## config.mk

```make
export PLATFORM = asap7
export DESIGN_NAME = rtc_bcd_field_reg
export DESIGN_NICKNAME = d
export VERILOG_FILES = /design/src/rtl/rtc_bcd_field_reg.sv
export SDC_FILE = /design/constraint.sdc
export NUM_CORES = 1
export LEC_CHECK = 0
export BUFFER_PORTS_ARGS = -buffer_cell BUFx2_ASAP7_75t_R
export CELL_PAD_IN_SITES_DETAIL_PLACEMENT = 1
export CELL_PAD_IN_SITES_GLOBAL_PLACEMENT = 1
export CORE_MARGIN = 1
export CORE_UTILIZATION = 40
export CORNER = BC
export CTS_BUF_LIST = BUFx8_ASAP7_75t_R
export CTS_CLUSTER_DIAMETER = 20
export DETAILED_ROUTE_END_ITERATION = 8
export PLACE_DENSITY_LB_ADDON = 0.1
export RECOVER_POWER = 100
export SLEW_MARGIN = 10
export SYNTH_ARGS = -nofsm -noshare
export SYNTH_HDL_FRONTEND = slang
export SYNTH_SLANG_ARGS = --single-unit
```

## constraint.sdc

```tcl
# times in ps, capacitances in fF
create_clock -name CLK -period 280 [get_ports CLK]
set_input_delay 28 -clock CLK [delete_from_list [all_inputs] [get_ports CLK]]
set_output_delay 28 -clock CLK [all_outputs]
set_load 2 [all_outputs]
```

## src/rtl/rtc_bcd_field_reg.sv

```systemverilog
// rtc_bcd_field_reg: BCD time/date field with load, edit stepping with auto-repeat, and tick/carry cascade
module rtc_bcd_field_reg #(
  parameter logic [7:0] MAX_VAL    = 8'h59,
  parameter logic [7:0] MIN_VAL    = 8'h00,
  parameter logic [7:0] RST_VAL    = 8'h00,
  parameter int         REPEAT_DLY = 25000000,
  parameter int         REPEAT_PER = 5000000
) (
  input  logic       CLK,
  input  logic       RST_n,
  input  logic       UP,
  input  logic       DOWN,
  input  logic       Modificando,
  input  logic       Actualizar,
  input  logic       TICK,
  input  logic [7:0] DATA_in,
  output logic [7:0] DATA_out,
  output logic       CARRY,
  output logic       LOAD_ERR,
  output logic       EDITED
);
  localparam int CW = $clog2(REPEAT_DLY > REPEAT_PER ? REPEAT_DLY : REPEAT_PER) + 1;
  typedef enum logic [1:0] {IDLE, HOLD, REPEAT} state_t;
  state_t st_q, st_d;
  logic [CW-1:0] cnt_q, cnt_d;
  logic [7:0] val_q, val_d, inc_v, dec_v;
  logic carry_q, carry_d, lerr_q, lerr_d, ed_q, ed_d;
  logic dir_q, dir_d, up_q, dn_q, blk_q;
  logic edge_det, held, step, step_up, load_ok;
  logic [8:0] lo_diff, hi_diff;
  assign inc_v = val_q == MAX_VAL ? MIN_VAL :
                 val_q[3:0] == 4'd9 ? {val_q[7:4] + 4'd1, 4'd0} : {val_q[7:4], val_q[3:0] + 4'd1};
  assign dec_v = val_q == MIN_VAL ? MAX_VAL :
                 val_q[3:0] == 4'd0 ? {val_q[7:4] - 4'd1, 4'd9} : {val_q[7:4], val_q[3:0] - 4'd1};
  assign lo_diff = {1'b0, DATA_in} - {1'b0, MIN_VAL};
  assign hi_diff = {1'b0, MAX_VAL} - {1'b0, DATA_in};
  assign load_ok = DATA_in[7:4] <= 4'd9 && DATA_in[3:0] <= 4'd9 && !lo_diff[8] && !hi_diff[8];
  // blk_q suppresses a false edge when a button is still held across reset release
  assign edge_det = !blk_q && ((UP && !up_q) || (!UP && DOWN && !dn_q));
  assign held = dir_q ? UP : DOWN;
  assign step_up = edge_det ? UP : dir_q;
  always_comb begin
    st_d = st_q;
    cnt_d = cnt_q;
    dir_d = dir_q;
    step = 1'b0;
    if (!Modificando) begin
      st_d = IDLE;
      cnt_d = '0;
    end else if (edge_det) begin
      step = 1'b1;
      dir_d = UP;
      cnt_d = '0;
      st_d = HOLD;
    end else if (st_q == IDLE || !held) begin
      st_d = IDLE;
      cnt_d = '0;
    end else if (st_q == HOLD) begin
      step = cnt_q == CW'(REPEAT_DLY - 2);
      cnt_d = step ? '0 : cnt_q + 1'b1;
      st_d = step ? REPEAT : HOLD;
    end else begin
      step = cnt_q == CW'(REPEAT_PER - 1);
      cnt_d = step ? '0 : cnt_q + 1'b1;
    end
  end
  always_comb begin
    val_d = val_q;
    ed_d = ed_q;
    carry_d = 1'b0;
    lerr_d = 1'b0;
    if (step) begin
      val_d = step_up ? inc_v : dec_v;
      ed_d = 1'b1;
    end else if (!Modificando && Actualizar) begin
      val_d = load_ok ? DATA_in : val_q;
      ed_d = load_ok ? 1'b0 : ed_q;
      lerr_d = !load_ok;
    end else if (!Modificando && TICK) begin
      val_d = inc_v;
      carry_d = val_q == MAX_VAL;
    end
  end
  always_ff @(posedge CLK or negedge RST_n) begin
    if (!RST_n) begin
      st_q <= IDLE;
      cnt_q <= '0;
      val_q <= RST_VAL;
      carry_q <= 1'b0;
      lerr_q <= 1'b0;
      ed_q <= 1'b0;
      dir_q <= 1'b0;
      up_q <= 1'b0;
      dn_q <= 1'b0;
      blk_q <= 1'b1;
    end else begin
      st_q <= st_d;
      cnt_q <= cnt_d;
      val_q <= val_d;
      carry_q <= carry_d;
      lerr_q <= lerr_d;
      ed_q <= ed_d;
      dir_q <= dir_d;
      up_q <= UP;
      dn_q <= DOWN;
      blk_q <= blk_q && (UP || DOWN);
    end
  end
  assign DATA_out = val_q;
  assign CARRY = carry_q;
  assign LOAD_ERR = lerr_q;
  assign EDITED = ed_q;
endmodule

```

# After elaboration in Yosys (flattened, before gate mapping)

Index checks and enable logic that the tools add are counted.

Output and inout port bits: 11
Logic and storage cells: 90
Bits in registers: 43

Reduce and logical (&&, ||, !) cells: 29
Add/sub/neg operators: 6
Multiplexer cells: 34
Eq/ne operators: 8
Order comparisons: 2

Operators by type and width:

| operator                                                           | count |
|---|---|
| 26-bit two-way mux                                                 | 6 |
| 8-bit two-way mux                                                  | 9 |
| 26-bit by 1-bit adder with 26-bit output, second input constant    | 1 |
| 26-bit by 23-bit == test with 1-bit output, second input constant  | 1 |
| 26-bit by 25-bit == test with 1-bit output, second input constant  | 1 |
| 1-bit two-way mux                                                  | 14 |
| 2-bit two-way mux                                                  | 5 |
| 1-bit logical AND                                                  | 9 |
| 7-bit by 8-bit subtractor with 9-bit output, first input constant  | 1 |
| 4-bit by 1-bit adder with 4-bit output, second input constant      | 2 |
| 8-bit by 7-bit == test with 1-bit output, second input constant    | 1 |
| 4-bit less-or-equal comparator, second input constant              | 2 |
| 1-bit zero test                                                    | 8 |
| 8-bit zero test                                                    | 1 |
| 4-bit by 1-bit != test with 1-bit output, second input constant    | 2 |
| 4-bit by 1-bit subtractor with 4-bit output, second input constant | 2 |
| 4-bit == test, second input constant                               | 1 |
| 4-bit zero test                                                    | 1 |
| 2-bit AND reduction                                                | 2 |
| 2-bit nonzero test                                                 | 2 |
| 1-bit logical OR                                                   | 3 |
| 3-bit != test, second input constant                               | 1 |
| 3-bit AND reduction                                                | 1 |
| 3-bit nonzero test                                                 | 1 |
| 2 further kinds                                                    | 2 |

# Depth between registers and ports, before layout

Gate-level depths: netlist of the first run.

Depth in word-level cells: 9
Mapped depth: 9
Gate-level depth less buffers: 7

# Least setup slack after synthesis of the first run

No wires, ideal clock.

Path type: register to register
Start point: register cnt_q[1]
End point: register cnt_q[25]
Data arrival time: 253.7 ps
Cell stages (with the launch flop): 9
Path buffers: 1
Path slack: 11.7 ps
Cell sequence: DFFASRHQNx1 -> OR5x1 -> OR4x1 -> BUFx6f -> OR3x2 -> OR4x1 -> NOR2x1 -> XNOR2x1 -> AND2x4

Longest elaborated chain between the ends: 6

RTL lines:

| element                                                                | RTL line | RTL |
|---|---|---|
| start: declaration                                                     | 25       | `logic [CW-1:0] cnt_q, cnt_d;` |
| start signal: assignment                                               | 98       | `cnt_q <= cnt_d;` |
| 26-bit by 1-bit adder with 26-bit output, or another cell as far along | 60, 64   |  |
| 26-bit two-way mux, on equally long branches                           | 64, 60   |  |
| 26-bit two-way mux *                                                   | 58       | `end else if (st_q == HOLD) begin` |
| 26-bit two-way mux *                                                   | 55       | `end else if (st_q == IDLE \|\| !held) begin` |
| 26-bit two-way mux *                                                   | 50       | `end else if (edge_det) begin` |
| 26-bit two-way mux *                                                   | 47       | `if (!Modificando) begin` |
| named net cnt_d[25]                                                    | 25       |  |

The timed path passes the listed nets; every way through them passes the cells marked *.
A chain may end at the register's enable or synchronous reset.

# Final worst setup path of the first run

Start point: register cnt_q[13]
End point: register val_q[4], in the netlist DATA_out[4]

Longest elaborated chain between the ends: 7

RTL lines:

| element                                                                                                  | RTL line | RTL |
|---|---|---|
| 26-bit by 23-bit == test with 1-bit output or 26-bit by 25-bit == test with 1-bit output (tied branches) | 63, 59   |  |
| 1-bit two-way mux *                                                                                      | 58       |  |
| 1-bit two-way mux *                                                                                      | 55       |  |
| 1-bit two-way mux *                                                                                      | 50       |  |
| 1-bit two-way mux *                                                                                      | 47       |  |
| 4-bit by 1-bit != test with 1-bit output (no line), or another cell as far along                         | --       |  |
| 3-bit AND reduction (no line)                                                                            | --       |  |
| end signal: assignment                                                                                   | 99       | `val_q <= val_d;` |
| end: declaration                                                                                         | 26       | `logic [7:0] val_q, val_d, inc_v, dec_v;` |

Mark *: on every way between the ends. The rest lies on a longest branch, timed or not.

==> results of run 1 <==
-- registers in the layout (all words and copies together) (netlist names) --
signal    cells
CARRY         1
DATA_out      8
EDITED        1
LOAD_ERR      1
blk_q         1
cnt_q        26
dir_q         1
dn_q          1
st_q          2
up_q          1
-- stage by stage --
step | area, um2 | setup WS (ps) | instances | total power [W]
2_1_floorplan | 42.5 | 11.7 | 338 | 0.000461
3_3_place_gp | 46.5 | 25.4 | 437 | 0.000518
3_5_place_dp | 46.5 | 22.3 | 437 | 0.000519
4_1_cts | 47.7 | 21.6 | 447 | 0.000687
5_1_grt | 47.6 | 8.91 | 447 | 0.000705
6_report | 47.6 | 17.3 | 447 | 0.000678
-- critical path: cells and delay by family (launching register included) --
family	cells	cell delay, ps
flops	1	49
simple gates	2	60
buf+inv	1	23
compound gates	5	113
-- cell usage after synthesis (all sizes together) --
| library cell | number |
|---|---|
| OA22 | 2 |
| AO31 | 1 |
| AOI221 | 2 |
| AO21 | 19 |
| OAI21 | 11 |
| TIEHI | 1 |
| INV | 23 |
| AND2 | 16 |
| XOR2 | 5 |
| OA211 | 5 |
| AOI21 | 5 |
| NOR3 | 1 |
| AOI211 | 2 |
| DFFASRHQN | 43 |
| AO32 | 2 |
| AND3 | 27 |
| NAND2 | 39 |
| AOI22 | 1 |
| XNOR2 | 5 |
| BUF | 14 |
| AND5 | 1 |
| OAI22 | 2 |
| OR3 | 16 |
| OR4 | 9 |
| OA33 | 1 |
| OR5 | 8 |
| AO222 | 1 |
| AO221 | 3 |
| NOR2 | 6 |
| OA21 | 12 |
| OR2 | 13 |
-- cells by family after synthesis --
| kind of cell | count (synthesis) | synth area share |
|---|---|---|
| AO/OA/AOI/OAI | 69 | 0.198 |
| XOR/XNOR | 10 | 0.0398 |
| buffers and inverters | 37 | 0.0535 |
| flip-flops | 43 | 0.401 |
| other | 1 | 0.00108 |
| AND/OR/NAND/NOR | 136 | 0.306 |
-- layer usage --
metal | GRT usage | part of all wire
M2 | 0.149 | 0.39
M3 | 0.157 | 0.54
M4 | 0.0192 | 0.051
M5 | 0.0187 | 0.019
M6 | 0 | 0
M7 | 0 | 0
-- report_power, final --
group / internal (W) / switching, W / total [W]
Clock: 0.0000855 / 0.0000810 / 0.000167
Sequential: 0.000180 / 0.0000344 / 0.000214
Combinational: 0.000148 / 0.000149 / 0.000297
Total: 0.000413 / 0.000265 / 0.000678
-- path summary, 6_finish.rpt --
| path | end | cells past startpoint |
|---|---|---|
| setup / recovery | DATA_out[4] | 8 |
| hold reg to reg | DATA_out[7] | 1 |
| hold / removal | cnt_q[10] | 1 |
| min in group CLK | up_q | 2 |
| max in group asynchronous | cnt_q[4] | 2 |
| setup reg to reg | DATA_out[4] | 8 |
-- layout make-up --
type | count | area (um2)
Clock buffer | 5 | 0.875
Inverter | 23 | 1.01
Fill cell | 699 | 52.8
Tap cell | 74 | 2.16
Multi-Input combinational cell | 215 | 22.1
Timing Repair Buffer | 41 | 3.08
Clock inverter | 3 | 0.190
Sequential cell | 43 | 16.3
Tie cell | 43 | 1.88
==> flow_summary.yaml, run 1 <==
status:
  status: "finished clean"
sta:
  final_hold_viol_count: 0
  grt_setup_unrepaired: "false"
  max_freq_ghz: 3.81
  post-route-min-period_ps: 263
  hold-worst-slack_ps: 3.86
  worst_pin_slew_ps: 114
  fin_skew_ps: 2.34
  slew_headroom: 0.645
  maxSlewViolCount: 0
  finalSetupTns_ps: 0
  post-route-period-util: 0.938
  setup_viol: 0
routing:
  wl_m4_um: 42
  drc_errors: 0
  dr.pass1.iters: 3
  wirelength_um: 821
  wl_m2_um: 320
  drt_iter0_drc: 69
  via_count: 2926
  avgViaCountPerCell: 6.55
  route.m3.wl_um: 441
  wl_per_cell_um: 1.84
  ant_nets: 0
logic_synthesis:
  post-synth-top-area-fraction: 0.401
  ys_types: 36
  avgSynthCellArea_um2: 0.137
  netlist_instances: 296
  yosys-top-cells-area: "DFFASRHQNx1, NAND2x1, AND3x1"
  synth_area_leader_cell: "DFFASRHQNx1"
  syn_area_um2: 40.6
  ys_warn_count: 1
  ys_ff_latch: 43
  ys_seq_area_frac: 0.401
critical_path:
  r2r_start: "cnt_q[13]"
  crit_type: "reg -> reg"
  reg2reg_slack_ps: 17
  end_kind: "register"
  arrival_ps: 286
  startpoint: "cnt_q[13]"
  critPathRequiredTime_ps: 303
  crit_fanout: 9
  crit_path_cell_trace: "OR2x2 -> OR5x1 -> OA33x2 -> OA22x2 -> BUFx2 -> OA21x2 -> AO21x1 -> AOI22x1"
  worst_setup_path_start_kind: "register"
  slowest_stage: "DFFASRHQNx1"
  max_stage_delay_ps: 49
placed_design:
  portBuffers: 25
  place.detailed.hpwl_um: 647
  gp_congestion: 0.553
clocking:
  cts-root-buf: "BUFx8"
  insertion_delay_ps: 37
  cts.sinks: 43
  cts_setup_buffers: 0
  ctsHoldBuffers: 2
  cts_resized: 0
  cts-buffers-inserted: 5
  path_clk_slew_ps: 13
  clockBufferDepth: 2
  cts_tree: "done"
  h-tree-depth: 2
finish:
  postLayoutCoreUtil: 0.474
  post_route_cells_drive_above_1_share: 0.292
  area_growth_pct: 17.1
  mostFrequentLayoutCells: "DFFASRHQNx1, TIEHIx1, NAND2x1"
  antenna_cells: 0
  fin_nets: 387
floorplan:
  die-width_um: 12.1
  ios: 26
  dieArea_um2: 146
  rows: 37
  core_um2: 100
  initial_core_util: 0.405
  die_h_um: 12.1
global_routing:
  grt_start_max_net_pins: 33
  grt-ovfl-total: 0
  grt_pass1_vias: 2824
  track_usage: 0.0710
  grt_pass1_wl_um: 1370
worst_hold_path:
  min_path_type: "in -> async"
power:
  p_leak_nw: 22.6
  vdd_drop_max_uv: 4590
  powerDensity_nw_per_um2: 14200
flow_run:
  drv_cap: 0
(Power assumes the default switching activity.)
==> run 2: changes to the inputs <==
Settings changed: ABC_AREA set to 1.
==> flow_summary.yaml, run 2 <==
sta:
  post-route-period-util: 0.931
  worst_slack_ps: 19.4
  grt_setup_unrepaired: "false"
  setup_viol: 0
  worst_pin_slew_ps: 151
  slew_headroom: 0.527
  fin_skew_ps: 1.94
  post-route-min-period_ps: 261
  max_freq_ghz: 3.84
  final_hold_viol_count: 0
  maxSlewViolCount: 0
  finalSetupTns_ps: 0
clocking:
  cts.sinks: 43
  insertion_delay_ps: 37
  cts_tree: "done"
  cts-root-buf: "BUFx8"
  h-tree-depth: 2
  cts_setup_buffers: 0
  cts-buffers-inserted: 5
  clockBufferDepth: 2
  path_clk_slew_ps: 14
logic_synthesis:
  ys_ff_latch: 43
  ys_types: 35
  synth_top_flop_cell: "DFFASRHQNx1"
  ys_seq_area_frac: 0.345
  synth_comb_area_leader: "simple AND/OR/NAND/NOR gates"
  synth.most_common_cell: "NAND2x1"
  synth_xor_area_frac: 0.0238
  yosys-top-cells-area: "DFFASRHQNx1, NAND2x1, NOR2x1"
  ys_warn_count: 1
  async_flop_share: 1.00
  syn_area_um2: 47.2
  synthAdderAreaFrac: 0
  netlist_top_cells_count: "NAND2x1, INVx1, NOR2x1"
  avgSynthCellArea_um2: 0.127
  netlist_instances: 373
  synth_compound_area_frac: 0.172
  post-synth-top-area-fraction: 0.345
  synthSimpleGateAreaFrac: 0.389
  synth_area_leader_cell: "DFFASRHQNx1"
critical_path:
  worst_setup_path_start_kind: "register"
  cp_num_cells: 11
  critPathRequiredTime_ps: 303
  crit_type: "reg -> reg"
  max_stage_delay_ps: 58
  endpoint: "DATA_out[6]"
  path_common_cell: "NAND2x1"
  slowest_stage: "DFFASRHQNx1"
  r2r_cells: 11
  reg2reg_slack_ps: 19
  crit_fanout: 7
  arrival_ps: 284
  critical_path.top_delay_family: "simple AND/OR/NAND/NOR gates"
  r2r_start: "cnt_q[19]"
  worst-path-buf-inv: 1
  worstReg2RegEnd: "DATA_out[6]"
  startpoint: "cnt_q[19]"
  crit_path_cell_trace: "NOR2x2 -> NAND2x1 -> NOR3x1 -> AOI21x1 -> NOR2x1 -> AOI21x1 -> BUFx3 -> NAND2x1 -> NAND2x1 -> NAND3x1 -> NAND2x1"
  end_kind: "register"
finish:
  design_area_um2: 54.2
  fin_nets: 464
  mostFrequentLayoutCells: "NAND2x1, INVx1, NOR2x1"
  area_growth_pct: 14.8
  largest_reg_flops: 26
  mostFrequentLayoutCell: "NAND2x1"
  post_route_cells_drive_above_1_share: 0.236
  regMostFlops: "cnt_q"
  antenna_cells: 0
placed_design:
  place.detailed.hpwl_um: 736
  gp_congestion: 0.557
  place_area_um2: 53.1
  portBuffers: 25
  pre_cts_ws_ps: 28.3
floorplan:
  die_h_um: 12.9
  rows: 39
  die-width_um: 12.9
  dieArea_um2: 165
  initial_core_util: 0.415
  core_um2: 114
  ios: 26
routing:
  dr.pass1.iters: 3
  via_count: 3211
  ant_nets: 0
  drt_iter0_drc: 35
  wirelength_um: 928
  drc_errors: 0
  avgViaCountPerCell: 6.08
  wl_per_cell_um: 1.76
power:
  vdd_drop_max_uv: 4950
  powerDensity_nw_per_um2: 12600
  p_leak_nw: 26.3
  p_total_w: 0.000682
global_routing:
  track_usage: 0.0717
  grt_pass1_vias: 3201
  grt_start_max_net_pins: 44
  grt-ovfl-total: 0
  grt_pass1_wl_um: 1540
flow_run:
  drv_cap: 0
worst_hold_path:
  min_path_type: "in -> reg"
status:
  status: "finished clean"
run 2: cell types whose count changed after synthesis, sizes merged, moves of 5 or more:
| cell | previous run | this run |
|---|---|---|
| AND3 | 27 | 19 |
| INV | 23 | 57 |
| AOI21 | 5 | 11 |
| BUF | 14 | 6 |
| OR4 | 9 | 2 |
| OR3 | 16 | 0 |
| OAI21 | 11 | 29 |
| NOR2 | 6 | 54 |
| OR2 | 13 | 6 |
| NAND3 | 0 | 6 |
| OA211 | 5 | 0 |
| NAND2 | 39 | 71 |
| OR5 | 8 | 3 |
run 2: worst min path at each step:
stage	startpoint	to	slack [ps]	depth (start not counted)
2_1_floorplan	RST_n	blk_q	2	0
3_3_place_gp	UP	up_q	32	1
3_5_place_dp	DOWN	dn_q	32	1
4_1_cts	DOWN	dn_q	3	2
5_1_grt	DOWN	dn_q	2	2
6_report	DOWN	dn_q	3	2
run 2: layer usage:
| metal | GRT usage | wire length (um) | vias up |
|---|---|---|---|
| M2 | 0.162 | 377 | 1825 |
| M5 | 0.0125 | 12 | 0 |
| M6 | 0 | 0 | 0 |
| M3 | 0.157 | 491 | 85 |
| M1 | - | - | 1289 |
| M4 | 0.0143 | 47 | 12 |
| M7 | 0 | 0 | - |
run 2: logic make-up (layout without fill, tap and decap cells):
family	Yosys count	count (layout)
AO/OA/AOI/OAI	74	74
XOR/XNOR	7	7
buffers and inverters	63	98
flip-flops	43	43
other	1	43
AND/OR/NAND/NOR	185	185
run 2: metrics by stage:
step                hold WS (ps)  instances  utilization
floorplan                   2.21        415            -
global placement            32.0        518        0.467
detailed placement          31.9        518        0.467
CTS                         3.09        528        0.478
global route                1.77        528        0.476
finish                      3.37        528        0.476
run 2: report_power, final:
part / switching (W) / internal, W
Sequential: 0.0000227 / 0.000175
Clock: 0.0000834 / 0.0000853
Combinational: 0.000186 / 0.000129
run 2: timing repair:
item	CTS	global route
hold buffers	2	0
endpoints found under the hold margin	2	0
gates resized for setup	0	0
run 2: area by class of cell:
cell class | instances | area (um2)
clock buffers | 5 | 0.875
clock inverters | 3 | 0.190
multi-input cells | 266 | 27.5
fillers | 816 | 59.5
flip-flops and latches | 43 | 16.3
well taps | 78 | 2.27
inverters | 57 | 2.70
repair buffers | 33 | 2.43
tie cells | 43 | 1.88
==> run 3: changes to the inputs <==
==> constraint.sdc (replaced) <==
# times in ps, capacitances in fF
create_clock -name CLK -period 280 [get_ports CLK]
set_input_delay 14 -clock CLK [delete_from_list [all_inputs] [get_ports CLK]]
set_output_delay 14 -clock CLK [all_outputs]
set_load 2 [all_outputs]
==> flow_summary.yaml, run 3 (synthesized netlist as in run 2, its figures left out) <==
status:
  status: "finished clean"
finish:
  design_area_um2: 55.0
  fin_nets: 473
  mostFrequentLayoutCells: "NAND2x1, INVx1, NOR2x1"
  post_route_cells_drive_above_1_share: 0.253
  n_fill_cell: 802
  regMostFlops: "cnt_q"
  area_growth_pct: 16.5
  area.sequential_um2: 16.3
  mostFrequentLayoutCell: "NAND2x1"
  postLayoutCoreUtil: 0.483
  largest_reg_flops: 26
  multiInputGateArea_um2: 27.5
  antenna_cells: 0
clocking:
  cts_tree: "done"
  cts.sinks: 43
  cts_resized: 0
  cts-buffers-inserted: 5
  path_clk_slew_ps: 17
  h-tree-depth: 2
  clockBufferDepth: 2
  cts-root-buf: "BUFx8"
  insertion_delay_ps: 39
sta:
  worst_pin_slew_ps: 93.0
  finalSetupTns_ps: 0
  setup_viol: 0
  fin_skew_ps: 3.48
  maxSlewViolCount: 0
  worst_slack_ps: 23.5
  post-route-period-util: 0.916
  grt_setup_unrepaired: "false"
  slew_headroom: 0.710
  post-route-min-period_ps: 257
  final_hold_viol_count: 0
  max_freq_ghz: 3.90
floorplan:
  ios: 26
  rows: 39
  initial_core_util: 0.415
  core_um2: 114
  die_h_um: 12.9
  die-width_um: 12.9
  dieArea_um2: 165
global_routing:
  track_usage: 0.0736
  grt_use_m4: 0.0152
  grt_start_max_net_pins: 25
  grt_pass1_vias: 3172
  use_m2: 0.165
  grt-ovfl-total: 0
  m3_usage: 0.160
  grt_pass1_wl_um: 1570
  busiest_layer: "M2"
placed_design:
  place_area_um2: 53.2
  portBuffers: 25
  place.detailed.hpwl_um: 746
  gp_congestion: 0.532
  pre_cts_ws_ps: 34.6
routing:
  drc_errors: 0
  wl_per_cell_um: 1.77
  avgViaCountPerCell: 6.01
  wl_m2_um: 382
  wl_m4_um: 43
  wirelength_um: 948
  via_count: 3227
  drt_iter0_drc: 78
  dr.pass1.iters: 2
  route.m3.wl_um: 506
  ant_nets: 0
critical_path:
  path_common_cell: "NOR2x2"
  startpoint: "cnt_q[0]"
  end_kind: "register"
  critPathRequiredTime_ps: 305
  crit_path_cell_trace: "NOR2x2 -> NAND2x1 -> NOR2x2 -> AND3x2 -> NAND2x2 -> INVx3 -> NAND2x2 -> NOR2x2 -> NAND2x2 -> NOR2x2 -> NOR2x1 -> AND2x4"
  slowest_stage: "DFFASRHQNx1"
  r2r_start: "cnt_q[0]"
  arrival_ps: 281
  max_stage_delay_ps: 56
  crit_type: "reg -> reg"
  worst_setup_path_start_kind: "register"
  crit_fanout: 7
power:
  vdd_drop_max_uv: 5070
  powerDensity_nw_per_um2: 12800
  p_total_w: 0.000703
  p_leak_nw: 26.9
worst_hold_path:
  min_path_type: "in -> reg"
  hold_start: "DOWN"
flow_run:
  drv_cap: 0
## run 3: changes by cell type in the layout (fill, tap and decap cells not counted), sizes merged
cell	change
BUF	+10
INV	-1
## run 3: area by class of cell
type,instances,share of cell area
Multi-Input combinational cell,266,0.500
Sequential cell,43,0.296
Timing Repair Buffer,42,0.0567
Inverter,57,0.0493
Tap cell,78,0.0414
Tie cell,43,0.0342
Clock buffer,6,0.0191
Clock inverter,2,0.00318
## run 3: metrics by stage
stage | hold slack, ps | instances
floorplan | -11.8 | 415
global placement | 18.0 | 519
detailed placement | 18.2 | 519
CTS | 0.956 | 537
global route | 0.680 | 537
finish | 0.251 | 537
## run 3: where the power goes
group          internal [W]  switching (W)
logic              0.000132       0.000185
clock network      0.000102      0.0000870
registers          0.000175      0.0000223
total              0.000409       0.000294
## run 3: worst max-delay path, delay by kind of cell (launching register included)
| kind | cells | cell delay (ps) |
|---|---|---|
| flip-flops | 1 | 56 |
| AND/OR/NAND/NOR | 11 | 177 |
| buffers and inverters | 1 | 8 |
## run 3: timing repair
action                    in CTS  in global routing
hold buffers                  10                  0
hold endpoints to repair      24                  0
setup buffers                  0                  0
## run 3: routing by layer
layer  up-vias  part of all wire
M7           -                 0
M6           0                 0
M5           0             0.016
M4          15             0.045
M3          88              0.53
M2        1817              0.40
M1        1307                 -
## run 3: path summary, 6_finish.rpt
path	end	cells past startpoint	slack [ps]
hold reg to reg	blk_q	1	42
hold / removal	dn_q	3	0.3
min in group asynchronous	blk_q	4	3
max in group asynchronous	cnt_q[19]	5	220
setup / recovery	cnt_q[23]	12	23
setup reg to reg	cnt_q[23]	12	23
